<file path="src/rtl/sbqm_queue_core_pkg.sv">
// Shared constants for the single-server queue manager: default counter width,
// wait-time output width and the service time charged per waiting customer.
package sbqm_queue_core_pkg;

    localparam int N_DEFAULT = 3;
    localparam int WTIME_W   = N_DEFAULT + 2;
    localparam int SVC_TIME  = 3;

endpackage

</file>
<file path="src/rtl/sbqm_queue_core_wait_time_rom.sv">
// Registered wait-time estimate: floor(SVC_TIME*(pcount+tcount-1)/tcount), 0 when
// the queue is empty or no teller is active. One cycle latency, no backpressure.
module wait_time_rom
    import sbqm_queue_core_pkg::*;
#(
    parameter int N = N_DEFAULT
) (
    input  logic           clk,
    input  logic           rst,
    input  logic [N-1:0]   pcount,
    input  logic [1:0]     tcount,
    output logic [N+1:0]   wtime
);

    localparam int AW = N + 3;
    localparam int WW = N + 2;

    logic [AW-1:0] num;
    logic [AW-1:0] quo;
    logic [WW-1:0] wtime_d;
    logic [WW-1:0] wtime_q;

    always_comb begin
        num = AW'(SVC_TIME) * (AW'(pcount) + AW'(tcount) - AW'(1));
        quo = '0;
        // Teller count is at most 3, so the divide collapses to three constant cases.
        case (tcount)
            2'd1:    quo = num;
            2'd2:    quo = num >> 1;
            2'd3:    quo = num / AW'(3);
            default: quo = '0;
        endcase
        wtime_d = (pcount == '0) ? '0 : WW'(quo);
    end

    always_ff @(posedge clk) begin
        if (!rst) begin
            wtime_q <= '0;
        end else begin
            wtime_q <= wtime_d;
        end
    end

    assign wtime = wtime_q;

endmodule

</file>
<file path="src/rtl/sbqm_queue_core.sv">
// Saturating queue occupancy counter with registered full/empty flags and wait-time estimate.
// Latency: count/flags one cycle, Wtime one cycle after Pcount/Tcount. No backpressure.
module sbqm_queue_core
    import sbqm_queue_core_pkg::*;
#(
    parameter int N = N_DEFAULT
) (
    input  logic           clk,
    input  logic           rst,
    input  logic           inc,
    input  logic           dec,
    input  logic [1:0]     Tcount,
    output logic [N-1:0]   Pcount,
    output logic [N+1:0]   Wtime,
    output logic           Full_F,
    output logic           Empty_F
);

    localparam logic [N-1:0] P_MAX = '1;

    logic [N-1:0] pcount_d, pcount_q;
    logic         full_d,   full_q;
    logic         empty_d,  empty_q;

    always_comb begin
        pcount_d = pcount_q;
        case ({inc, dec})
            2'b10: if (pcount_q != P_MAX) pcount_d = pcount_q + N'(1);
            2'b01: if (pcount_q != '0)    pcount_d = pcount_q - N'(1);
            // An arrival and a departure cancel, but nobody can be served from an empty queue.
            2'b11: if (pcount_q == '0)    pcount_d = N'(1);
            default: ;
        endcase
        full_d  = (pcount_d == P_MAX);
        empty_d = (pcount_d == '0);
    end

    always_ff @(posedge clk) begin
        if (!rst) begin
            pcount_q <= '0;
            full_q   <= 1'b0;
            empty_q  <= 1'b1;
        end else begin
            pcount_q <= pcount_d;
            full_q   <= full_d;
            empty_q  <= empty_d;
        end
    end

    wait_time_rom #(.N(N)) u_wait_time_rom (
        .clk    (clk),
        .rst    (rst),
        .pcount (pcount_q),
        .tcount (Tcount),
        .wtime  (Wtime)
    );

    assign Pcount  = pcount_q;
    assign Full_F  = full_q;
    assign Empty_F = empty_q;

endmodule

</file>
<file path="config.mk">
export PLATFORM = ihp-sg13g2
export DESIGN_NAME = sbqm_queue_core
export DESIGN_NICKNAME = d
export VERILOG_FILES = /design/src/rtl/sbqm_queue_core_pkg.sv /design/src/rtl/sbqm_queue_core_wait_time_rom.sv /design/src/rtl/sbqm_queue_core.sv
export SDC_FILE = /design/constraint.sdc
export NUM_CORES = 1
export LEC_CHECK = 0
export BUFFER_PORTS_ARGS = -buffer_cell sg13g2_buf_2
export CAP_MARGIN = 20
export CORE_AREA = 24 24 87 90
export CTS_CLUSTER_DIAMETER = 200
export DETAILED_ROUTE_END_ITERATION = 10
export DIE_AREA = 0 0 111 114
export HOLD_SLACK_MARGIN = 0.12
export SYNTH_ARGS = -nofsm -noshare
export SYNTH_HDL_FRONTEND = slang
export SYNTH_SLANG_ARGS = --single-unit
export TNS_END_PERCENT = 5
</file>
<file path="constraint.sdc">
create_clock -name clk -period 0.8 [get_ports clk]
set_input_delay 0.08 -clock clk [delete_from_list [all_inputs] [get_ports clk]]
set_output_delay 0.08 -clock clk [all_outputs]
set_load 0.1 [all_outputs]
</file>
==> results of run 1 <==
==> what timing repair did <==
| action | in CTS | in global routing |
|---|---|---|
| hold buffers | 2 | 0 |
| setup buffers | 3 | 0 |
| resized for setup | 4 | 3 |
| endpoints found under the setup margin | 3 | 9 |
| hold endpoints to repair | 3 | 0 |
| pin swaps | 1 | 1 |
==> metal layers <==
layer | share of wire, % | track usage, %
Metal5 | 0 | 0
Metal4 | 0.37 | 0
Metal3 | 43 | 4.12
Metal2 | 57 | 6.32
==> sequential cells by signal, indices dropped and copies added, names as in the netlist <==
name	flops
Full_F	1
Empty_F	1
u_wait_time_rom.wtime	5
Pcount	3
==> layout make-up <==
class | count | area share [%]
clock buffers | 4 | 2.34
inverters | 3 | 1.11
multi-input cells | 49 | 35.0
flip-flops and latches | 10 | 33.7
tie cells | 10 | 4.93
repair buffers | 29 | 22.9
==> worst max-delay path, delay by kind of cell (launching register included) <==
family | cells | cell delay, ns
AOI/OAI and AO/OA | 2 | 0.24
buffers and inverters | 1 | 0.10
DFF | 1 | 0.24
and+or+nand+nor | 2 | 0.10
==> stage by stage <==
step | hold slack (ns) | util, % | setup WS (ns)
global route | 0.125 | 38.7 | -0.0430
detailed placement | 0.238 | 35.4 | 0.00918
floorplan | 0.138 | - | -0.122
CTS | 0.124 | 38.5 | 0.00480
global placement | 0.238 | 35.4 | 0.0227
finish | 0.135 | 38.7 | 0.0103
==> cells by family after synthesis <==
| logic type | count (synthesis) | share of synthesized area, % |
|---|---|---|
| buf+inv | 7 | 10.9 |
| simple gates | 28 | 23.6 |
| other cells | 1 | 0.641 |
| compound gates | 18 | 15.4 |
| flops | 10 | 43.3 |
| xor+xnor | 1 | 1.28 |
| mux | 2 | 4.97 |
==> power groups by stage <==
stage	sequential, W	clock [W]	combinational (W)
2_1_floorplan	0.000756	0	0.0000858
3_3_place_gp	0.000707	0	0.000169
3_5_place_dp	0.000708	0	0.000171
4_1_cts	0.000695	0.000206	0.000180
5_1_grt	0.000695	0.000225	0.000196
6_report	0.000696	0.000196	0.000181
==> worst paths after layout <==
path             start                        to  slack, ns
max          Pcount[0]                 Pcount[0]       0.01
min          Tcount[0]  u_wait_time_rom.wtime[0]       0.13
max reg2reg  Pcount[0]                 Pcount[0]       0.01
min reg2reg  Pcount[2]  u_wait_time_rom.wtime[2]       0.43
==> layout by cell type (no fill, tap or decap) <==
| cell | n |
|---|---|
| sg13g2_a21oi_1 | 10 |
| sg13g2_nand3b_1 | 3 |
| sg13g2_xnor2_1 | 1 |
| sg13g2_nand2_1 | 2 |
| sg13g2_nor2b_2 | 2 |
| sg13g2_nand2b_1 | 5 |
| sg13g2_or2_1 | 1 |
| sg13g2_dfrbpq_2 | 3 |
| sg13g2_nand2b_2 | 1 |
| sg13g2_nor2b_1 | 2 |
| sg13g2_nor4_1 | 1 |
| sg13g2_a221oi_1 | 1 |
| sg13g2_nor2_2 | 1 |
| sg13g2_dlygate4sd3_1 | 2 |
| sg13g2_inv_1 | 3 |
| sg13g2_buf_8 | 5 |
| sg13g2_mux2_1 | 1 |
| sg13g2_nor2_1 | 4 |
| sg13g2_mux4_1 | 1 |
| sg13g2_a21o_1 | 1 |
| sg13g2_buf_2 | 18 |
| sg13g2_o21ai_1 | 5 |
| sg13g2_tiehi | 10 |
| sg13g2_nor3_1 | 3 |
| sg13g2_a22oi_1 | 1 |
| sg13g2_buf_1 | 8 |
| sg13g2_nand3_1 | 3 |
| sg13g2_dfrbpq_1 | 7 |
==> results.yml, run 1 <==
outcome:
  status: "complete, no violations"
timing:
  setup_repair_after_global_routing_missed_its_margin: "yes"
  final.setup.tns_ns: 0
  setup_violations: 0
  max_slew.worst_pin.slew_ns: 0.221
  finalMaxSlewViolations: 0
  achievable-frequency_ghz: 1.27
  final.setup_skew_ns: 0.000134
  period_minus_slack_ns: 0.790
  timing_hold_violations_final: 0
  fanout_violations: 0
  timing.final.crit_share_pct: 98.7
  timing.slew.headroom_pct: 91.2
clocking:
  ctsHtreeMaxLevel: 1
  clock_transition_at_the_register_clock_pins_on_the_worst_setup_and_hold_paths_after_cts_ns: 0.06
  total_cts_buffers: 3
  worstSkewPairLatency_ns: 0.16
  cts_sinks: 10
  cts_root_buf: "sg13g2_buf_2"
  cts_tree: "built"
  max-clock-path-buffers: 2
critical_path:
  critical_path.max_stage_delay_ns: 0.24
  critPathCaptureType: "flip-flop"
  path_max_fanout: 8
  cpMaxStageDelayCell: "sg13g2_dfrbpq_2"
  crit_chain: "buf_8 -> nand3_1 -> o21ai_1 -> a221oi_1 -> nor2_1"
  cp-start-kind: "flip-flop"
  crit_required_ns: 0.85
  critical_path_class: "reg -> reg"
  reg2regPathDepth: 5
  timing.critical_path.arrival_ns: 0.84
synth:
  ys_seq_area_share_pct: 43.3
  synth_top_cell_area_share_pct: 43.3
  post_synth_main_area_contributors: "sg13g2_dfrbpq_1 43%, sg13g2_a21oi_1 8.0%, sg13g2_buf_8 4.2%"
  post_synth_inst_count: 67
  synth.yosys.warnings: 1
  synth_top_cells_by_count: "10 x sg13g2_a21oi_1, 10 x sg13g2_dfrbpq_1, 5 x sg13g2_nand2b_1, 5 x sg13g2_nor2_1, 5 x sg13g2_o21ai_1"
  ys_seq_elements: 10
  synthDominantAreaCellType: "sg13g2_dfrbpq_1"
  synthesis.area_um2: 1130
  postSynthAreaPerCell_um2: 16.9
  synth-main-ff-cell: "sg13g2_dfrbpq_1"
  netlist-cell-type-count: 25
pwr:
  combPwrFrac_pct: 16.9
  total_leakage_power_nw: 152
  switching_power_w: 0.000224
  internal_power_w: 0.000848
  ir_worst_vdd_v: 0.00204
  net_sw_share_pct: 20.9
  p_seq_share_pct: 64.9
  pwr-share-clk_pct: 18.2
  finalPower_w: 0.00107
  power_per_cell_area_nw_per_um2: 729
die:
  vertical_die_dimension_um: 114
  placeableCoreArea_um2: 3800
  placementRows: 16
  design.portCount: 16
  initial_utilization_pct: 29.8
  die_w_um: 111
  die_area_um2: 12700
  tapCellCount: 0
detailed_routing:
  detailroute.via_count: 559
  ant_nets: 0
  post-route-drc-count: 0
  route.detailed.vias_per_inst: 5.32
  wirelength_mm: 2.13
  wl_metal3_um: 914
  avgRoutedWirePerCell_um: 20.3
  initialDrtViolationCount: 34
  first_pass_iters: 3
  metal4_wirelength_um: 8
  wl_metal2_mm: 1.21
global_routing:
  grt_use_total_pct: 2.54
  grt_max_degree: 9
  first_global_vias: 578
  grt_first_pass_wirelength_mm: 3.52
  gr-total-overflow: 0
  initial_antenna_violation_count: 0
final_layout:
  multi_input_comb_area_um2: 515
  antenna_cells_inserted: 0
  nFillCells: 253
  fin_nets: 112
  syn_to_final_growth_pct: 30.0
  stdcell_count: 105
  share_of_cells_above_drive_strength_1_pct: 28.6
  postLayoutCellArea_um2: 1470
  sequential_cell_area_um2: 495
placement:
  final_wtd_congestion: 0.498
  place.detailed.instances: 96
  count_of_input_and_output_buffers: 15
  dpl_cell_area_um2: 1350
  dpl.hpwl_mm: 1.70
worst_hold_path:
  hold_class: "in -> reg"
  holdPathStages: 3
job:
  drv_cap: 0
(Power assumes the default switching activity.)
==> run 2, diff against run 1 <==
- ABC_AREA: not set -> 1
==> results.yml, run 2 <==
outcome:
  status: "finished, violations left"
  failed_checks: "negative setup slack"
timing:
  final.setup_skew_ns: 0.00506
  finalMaxSlewViolations: 0
  timing.final.crit_share_pct: 137
  post-route-worst-setup-slack_ns: -0.293
  timing.slew.headroom_pct: 91.4
  achievable-frequency_ghz: 0.915
  setup_violations: 10
  period_minus_slack_ns: 1.09
  timing_hold_violations_final: 0
  max_slew.worst_pin.slew_ns: 0.215
  setup_repair_after_global_routing_missed_its_margin: "yes"
  fanout_violations: 0
critical_path:
  timing.critical_path.arrival_ns: 1.13
  critical_path_class: "reg -> reg"
  reg2reg_setup_slack_ns: -0.29
  timing.critical_path.to: "u_wait_time_rom.wtime[4]"
  rr_endpoint: "u_wait_time_rom.wtime[4]"
  cp-start-kind: "flip-flop"
  regToRegStartpoint: "Pcount[1]"
  setup.worst_path.start: "Pcount[1]"
  path_max_fanout: 7
  crit_required_ns: 0.84
  reg2regPathDepth: 9
  critPathCaptureType: "flip-flop"
detailed_routing:
  avgRoutedWirePerCell_um: 15.9
  first_pass_iters: 4
  wl_metal2_mm: 1.55
  ant_nets: 0
  wirelength_mm: 2.54
  detailroute.via_count: 737
  route.detailed.vias_per_inst: 4.64
  wl_metal3_um: 972
  post-route-drc-count: 0
  metal4_wirelength_um: 16
  initialDrtViolationCount: 24
global_routing:
  grt_max_degree: 8
  initial_antenna_violation_count: 0
  grt_first_pass_wirelength_mm: 4.11
  grt_use_total_pct: 2.95
  gr-total-overflow: 0
  first_global_vias: 746
clocking:
  worstSkewPairLatency_ns: 0.16
  total_cts_buffers: 3
  max-clock-path-buffers: 2
  cts_sinks: 10
  cts_tree: "built"
  clock_transition_at_the_register_clock_pins_on_the_worst_setup_and_hold_paths_after_cts_ns: 0.06
  cts_root_buf: "sg13g2_buf_2"
  ctsHtreeMaxLevel: 1
final_layout:
  antenna_cells_inserted: 0
  fin_nets: 166
  stdcell_count: 159
  largest_reg_flops: 5
  postLayoutCellArea_um2: 1830
  syn_to_final_growth_pct: 39.4
  share_of_cells_above_drive_strength_1_pct: 30.2
  commonest_cells_after_routing_fill_and_taps_aside: "28 x sg13g2_buf_1, 17 x sg13g2_nand2_1, 17 x sg13g2_buf_2"
  layout.cells.most_common: "sg13g2_buf_1"
synth:
  ys_seq_elements: 10
  post_synth_inst_count: 101
  synth.yosys.warnings: 1
  post_synth_main_area_contributors: "sg13g2_dfrbpq_1 37%, sg13g2_nand2_1 12%, sg13g2_nand2_2 7.5%"
  postSynthAreaPerCell_um2: 13.0
  ys_seq_area_share_pct: 37.3
  netlist-cell-type-count: 21
  synthesis.area_um2: 1310
  synth-main-ff-cell: "sg13g2_dfrbpq_1"
  synth_top_cells_by_count: "21 x sg13g2_nand2_1, 13 x sg13g2_nor2_1, 12 x sg13g2_inv_1"
  synthDominantAreaCellType: "sg13g2_dfrbpq_1"
  synth_top_cell_area_share_pct: 37.3
  synth.most_common_cell: "sg13g2_nand2_1"
die:
  die_w_um: 111
  vertical_die_dimension_um: 114
  design.portCount: 16
  initial_utilization_pct: 34.5
  die_area_um2: 12700
  tapCellCount: 0
  placeableCoreArea_um2: 3800
  placementRows: 16
pwr:
  total_leakage_power_nw: 130
  combPwrFrac_pct: 37.7
  power_per_cell_area_nw_per_um2: 817
  pwr-share-clk_pct: 12.9
  ir_worst_vdd_v: 0.00360
  switching_power_w: 0.000479
  p_seq_share_pct: 49.4
  net_sw_share_pct: 32.0
  internal_power_w: 0.00102
placement:
  count_of_input_and_output_buffers: 15
  place.detailed.instances: 152
  dpl_cell_area_um2: 1680
  final_wtd_congestion: 0.502
  detailedPlace.worstSlack_ns: -0.312
  dpl.hpwl_mm: 2.09
job:
  drv_cap: 0
worst_hold_path:
  hold_class: "in -> reg"
## run 2: cell count changes in the layout (fill, tap and decap cells not counted), moves of 3 or more
cell / previous run / this run
sg13g2_buf_1: 8 / 28
sg13g2_nand2_1: 2 / 17
sg13g2_nand2_2: 0 / 13
sg13g2_inv_1: 3 / 12
sg13g2_nor2_1: 4 / 11
sg13g2_a21oi_2: 0 / 5
sg13g2_nand2b_1: 5 / 0
sg13g2_a21oi_1: 10 / 7
sg13g2_nand3b_1: 3 / 0
sg13g2_nor2_2: 1 / 4
sg13g2_o21ai_1: 5 / 2
## run 2: kinds of logic (layout without fill, tap and decap cells)
| group | count (synthesis) | after routing | synth area share [%] |
|---|---|---|---|
| AOI/OAI and AO/OA | 15 | 15 | 11.7 |
| DFF | 10 | 10 | 37.3 |
| buffers and inverters | 16 | 65 | 10.4 |
| and+or+nand+nor | 54 | 54 | 34.5 |
| xor gates and xnor gates | 5 | 5 | 5.53 |
| other | 1 | 10 | 0.553 |
## run 2: per-stage QoR
stage | utilization [%] | power, W | setup TNS (ns) | hold slack (ns)
final | 48.1 | 0.00150 | -2.39 | 0.133
after global routing | 48.1 | 0.00158 | -3.50 | 0.136
after CTS | 47.3 | 0.00148 | -2.37 | 0.123
after detailed placement | 44.1 | 0.00126 | -2.43 | 0.220
after global placement | 44.1 | 0.00126 | -2.06 | 0.219
after floorplan | - | 0.00113 | -2.94 | 0.149
## run 2: worst min path at each step
stage,startpoint,end,slack [ns],cells past startpoint
detailed placement,rst,Empty_F,0.22,2
finish,rst,Pcount[2],0.13,3
global placement,rst,Empty_F,0.22,2
floorplan,rst,Empty_F,0.15,1
CTS,rst,Pcount[2],0.12,3
global route,rst,Pcount[2],0.14,3
## run 2: worst max-delay path, cell delays in order, from the launching register on
cell and delay (ns):
sg13g2_dfrbpq_2 0.26, sg13g2_xor2_1 0.16, sg13g2_nand2_2 0.09, sg13g2_nand2_2 0.04, sg13g2_nand2b_2 0.05, sg13g2_nand2_2 0.04, sg13g2_nand3_1 0.11, sg13g2_inv_1 0.07
sg13g2_o21ai_1 0.08, sg13g2_nor2_1 0.06
## run 2: cell type report
| class | count | area, um^2 |
|---|---|---|
| Timing Repair Buffer | 46 | 426 |
| Fill cell | 248 | 1970 |
| Clock buffer | 4 | 34.5 |
| Inverter | 15 | 90.7 |
| Sequential cell | 10 | 494 |
| Tie cell | 10 | 72.6 |
| Multi-Input combinational cell | 74 | 713 |
## run 2: routing by layer
layer / share of wire (%) / vias to the layer above / global-route usage (%)
Metal3: 38 / 6 / 4.66
Metal1: - / 428 / -
Metal5: 0 / - / 0
Metal2: 61 / 303 / 7.52
Metal4: 0.63 / 0 / 0
## run 2: what timing repair did
item                                    CTS  global route
gates resized for setup                  10             5
setup buffers                             0             1
hold buffers                              2             0
endpoints found under the hold margin     1             0
endpoints found under the setup margin   13            12
pin swaps                                 0             2
## run 2: power groups by stage
stage	combinational, W	clock, W	sequential [W]
CTS	0.000543	0.000203	0.000738
global placement	0.000505	0	0.000750
floorplan	0.000256	0	0.000874
detailed placement	0.000513	0	0.000751
finish	0.000564	0.000192	0.000739
global route	0.000620	0.000223	0.000740
==> run 3, diff against run 2 <==
- clock period: 0.8 -> 1.31 ns (I/O delays scaled with it)
==> results.yml, run 3 (same netlist as run 2, synthesis figures left out) <==
timing:
  finalMaxSlewViolations: 0
  final.setup_skew_ns: 0.00392
  achievable-frequency_ghz: 0.863
  timing_hold_violations_final: 0
  timing.final.crit_share_pct: 88.5
  timing.slew.headroom_pct: 91.1
  setup_violations: 0
  setup_repair_after_global_routing_missed_its_margin: "no"
  period_minus_slack_ns: 1.16
  fanout_violations: 0
  max_slew.worst_pin.slew_ns: 0.222
  final.setup.tns_ns: 0
critical_path:
  reg2reg_setup_slack_ns: 0.15
  timing.critical_path.to: "Full_F"
  cpMaxStageDelayCell: "sg13g2_dfrbpq_2"
  cp.buffers_inverters: 2
  cp-start-kind: "flip-flop"
  timing.critical_path.arrival_ns: 1.21
  path_max_fanout: 6
  critical-path-top-delay-family: "simple AND/OR/NAND/NOR gates"
  crit_required_ns: 1.36
  critPathCaptureType: "flip-flop"
  cp.depth: 9
  critical_path.max_stage_delay_ns: 0.25
  crit_chain: "buf_2 -> nor2_2 -> inv_1 -> nor2_1 -> a21oi_1 -> xnor2_1 -> and2_1 -> nor2_1 -> and2_1"
  rr_endpoint: "Full_F"
  setup.worst_path.start: "Pcount[1]"
  critical_path_class: "reg -> reg"
  regToRegStartpoint: "Pcount[1]"
  reg2regPathDepth: 9
outcome:
  status: "complete, no violations"
pwr:
  total_leakage_power_nw: 148
  power_per_cell_area_nw_per_um2: 552
  finalPower_w: 0.000846
  ir_worst_vdd_v: 0.00259
placement:
  dpl.hpwl_mm: 1.99
  count_of_input_and_output_buffers: 15
  dpl_cell_area_um2: 1480
  final_wtd_congestion: 0.500
clocking:
  cts_root_buf: "sg13g2_buf_2"
  cts_tree: "built"
  ctsHtreeMaxLevel: 1
  clock_transition_at_the_register_clock_pins_on_the_worst_setup_and_hold_paths_after_cts_ns: 0.06
  total_cts_buffers: 3
  worstSkewPairLatency_ns: 0.16
  max-clock-path-buffers: 2
  cts_post_setup_buffers_inserted: 0
  cts_sinks: 10
worst_hold_path:
  hold_class: "in -> reg"
  holdPathStages: 3
detailed_routing:
  wirelength_mm: 2.27
  ant_nets: 0
  avgRoutedWirePerCell_um: 17.5
  first_pass_iters: 4
  initialDrtViolationCount: 28
  post-route-drc-count: 0
  route.detailed.vias_per_inst: 5.05
  detailroute.via_count: 656
final_layout:
  syn_to_final_growth_pct: 16.7
  nFillCells: 250
  commonest_cells_after_routing_fill_and_taps_aside: "21 x sg13g2_nand2_1, 19 x sg13g2_buf_2, 13 x sg13g2_nor2_1"
  share_of_cells_above_drive_strength_1_pct: 30.0
  layout.cells.most_common: "sg13g2_nand2_1"
  postLayoutCellArea_um2: 1530
  fin_nets: 137
  antenna_cells_inserted: 0
  largest_reg_flops: 5
die:
  die_area_um2: 12700
  vertical_die_dimension_um: 114
  die_w_um: 111
  tapCellCount: 0
  placementRows: 16
  placeableCoreArea_um2: 3800
  initial_utilization_pct: 34.5
  design.portCount: 16
job:
  drv_cap: 0
global_routing:
  gr-total-overflow: 0
  first_global_vias: 608
  grt_use_total_pct: 2.59
  initial_antenna_violation_count: 0
  grt_first_pass_wirelength_mm: 3.61
  grt_max_degree: 7
## run 3: area by class of cell
cell class	count	area, um^2	area share [%]
clock buffers	4	34.5	2.25
repair buffers	17	161	10.5
multi-input cells	74	680	44.4
inverters	15	90.7	5.92
tie cells	10	72.6	4.73
flip-flops and latches	10	494	32.2
## run 3: worst min-delay path: stages
cell and delay (ns):
sg13g2_buf_2 0.09, sg13g2_nand3_1 0.06, sg13g2_a21oi_1 0.06
## run 3: where the power goes
group	switching [W]	internal, W	total (W)
registers	0.0000131	0.000440	0.000453
clock network	0.0000647	0.0000541	0.000119
logic	0.000194	0.0000805	0.000274
## run 3: repair_timing
action | CTS | global route
setup endpoints to repair | 0 | 1
hold buffers | 1 | 0
hold endpoints to repair | 1 | 0
resized for setup | 0 | 1
## run 3: layer usage
metal   up-vias  track usage, %  routed length, um
Metal5        -               0                  0
Metal4        0               0                 32
Metal3        9            4.26                972
Metal2      280            6.36               1270
Metal1      367               -                  -
## run 3: worst min-delay path by stage
stage                          from                  endpoint  slack (ns)
after floorplan                 rst                   Empty_F        0.20
after global placement          rst                   Empty_F        0.27
after detailed placement        rst                   Empty_F        0.27
after CTS                 Tcount[0]  u_wait_time_rom.wtime[1]        0.21
after global routing      Tcount[0]  u_wait_time_rom.wtime[1]        0.21
final                     Tcount[0]  u_wait_time_rom.wtime[1]        0.21
## run 3: per-stage QoR
step | worst slack [ns] | util (%) | instances | hold slack [ns]
floorplan | 0.100 | - | 110 | 0.200
global placement | 0.202 | 38.9 | 125 | 0.271
detailed placement | 0.164 | 38.9 | 125 | 0.274
CTS | 0.141 | 40.3 | 130 | 0.210
global route | 0.0284 | 40.3 | 130 | 0.211
finish | 0.151 | 40.3 | 130 | 0.212
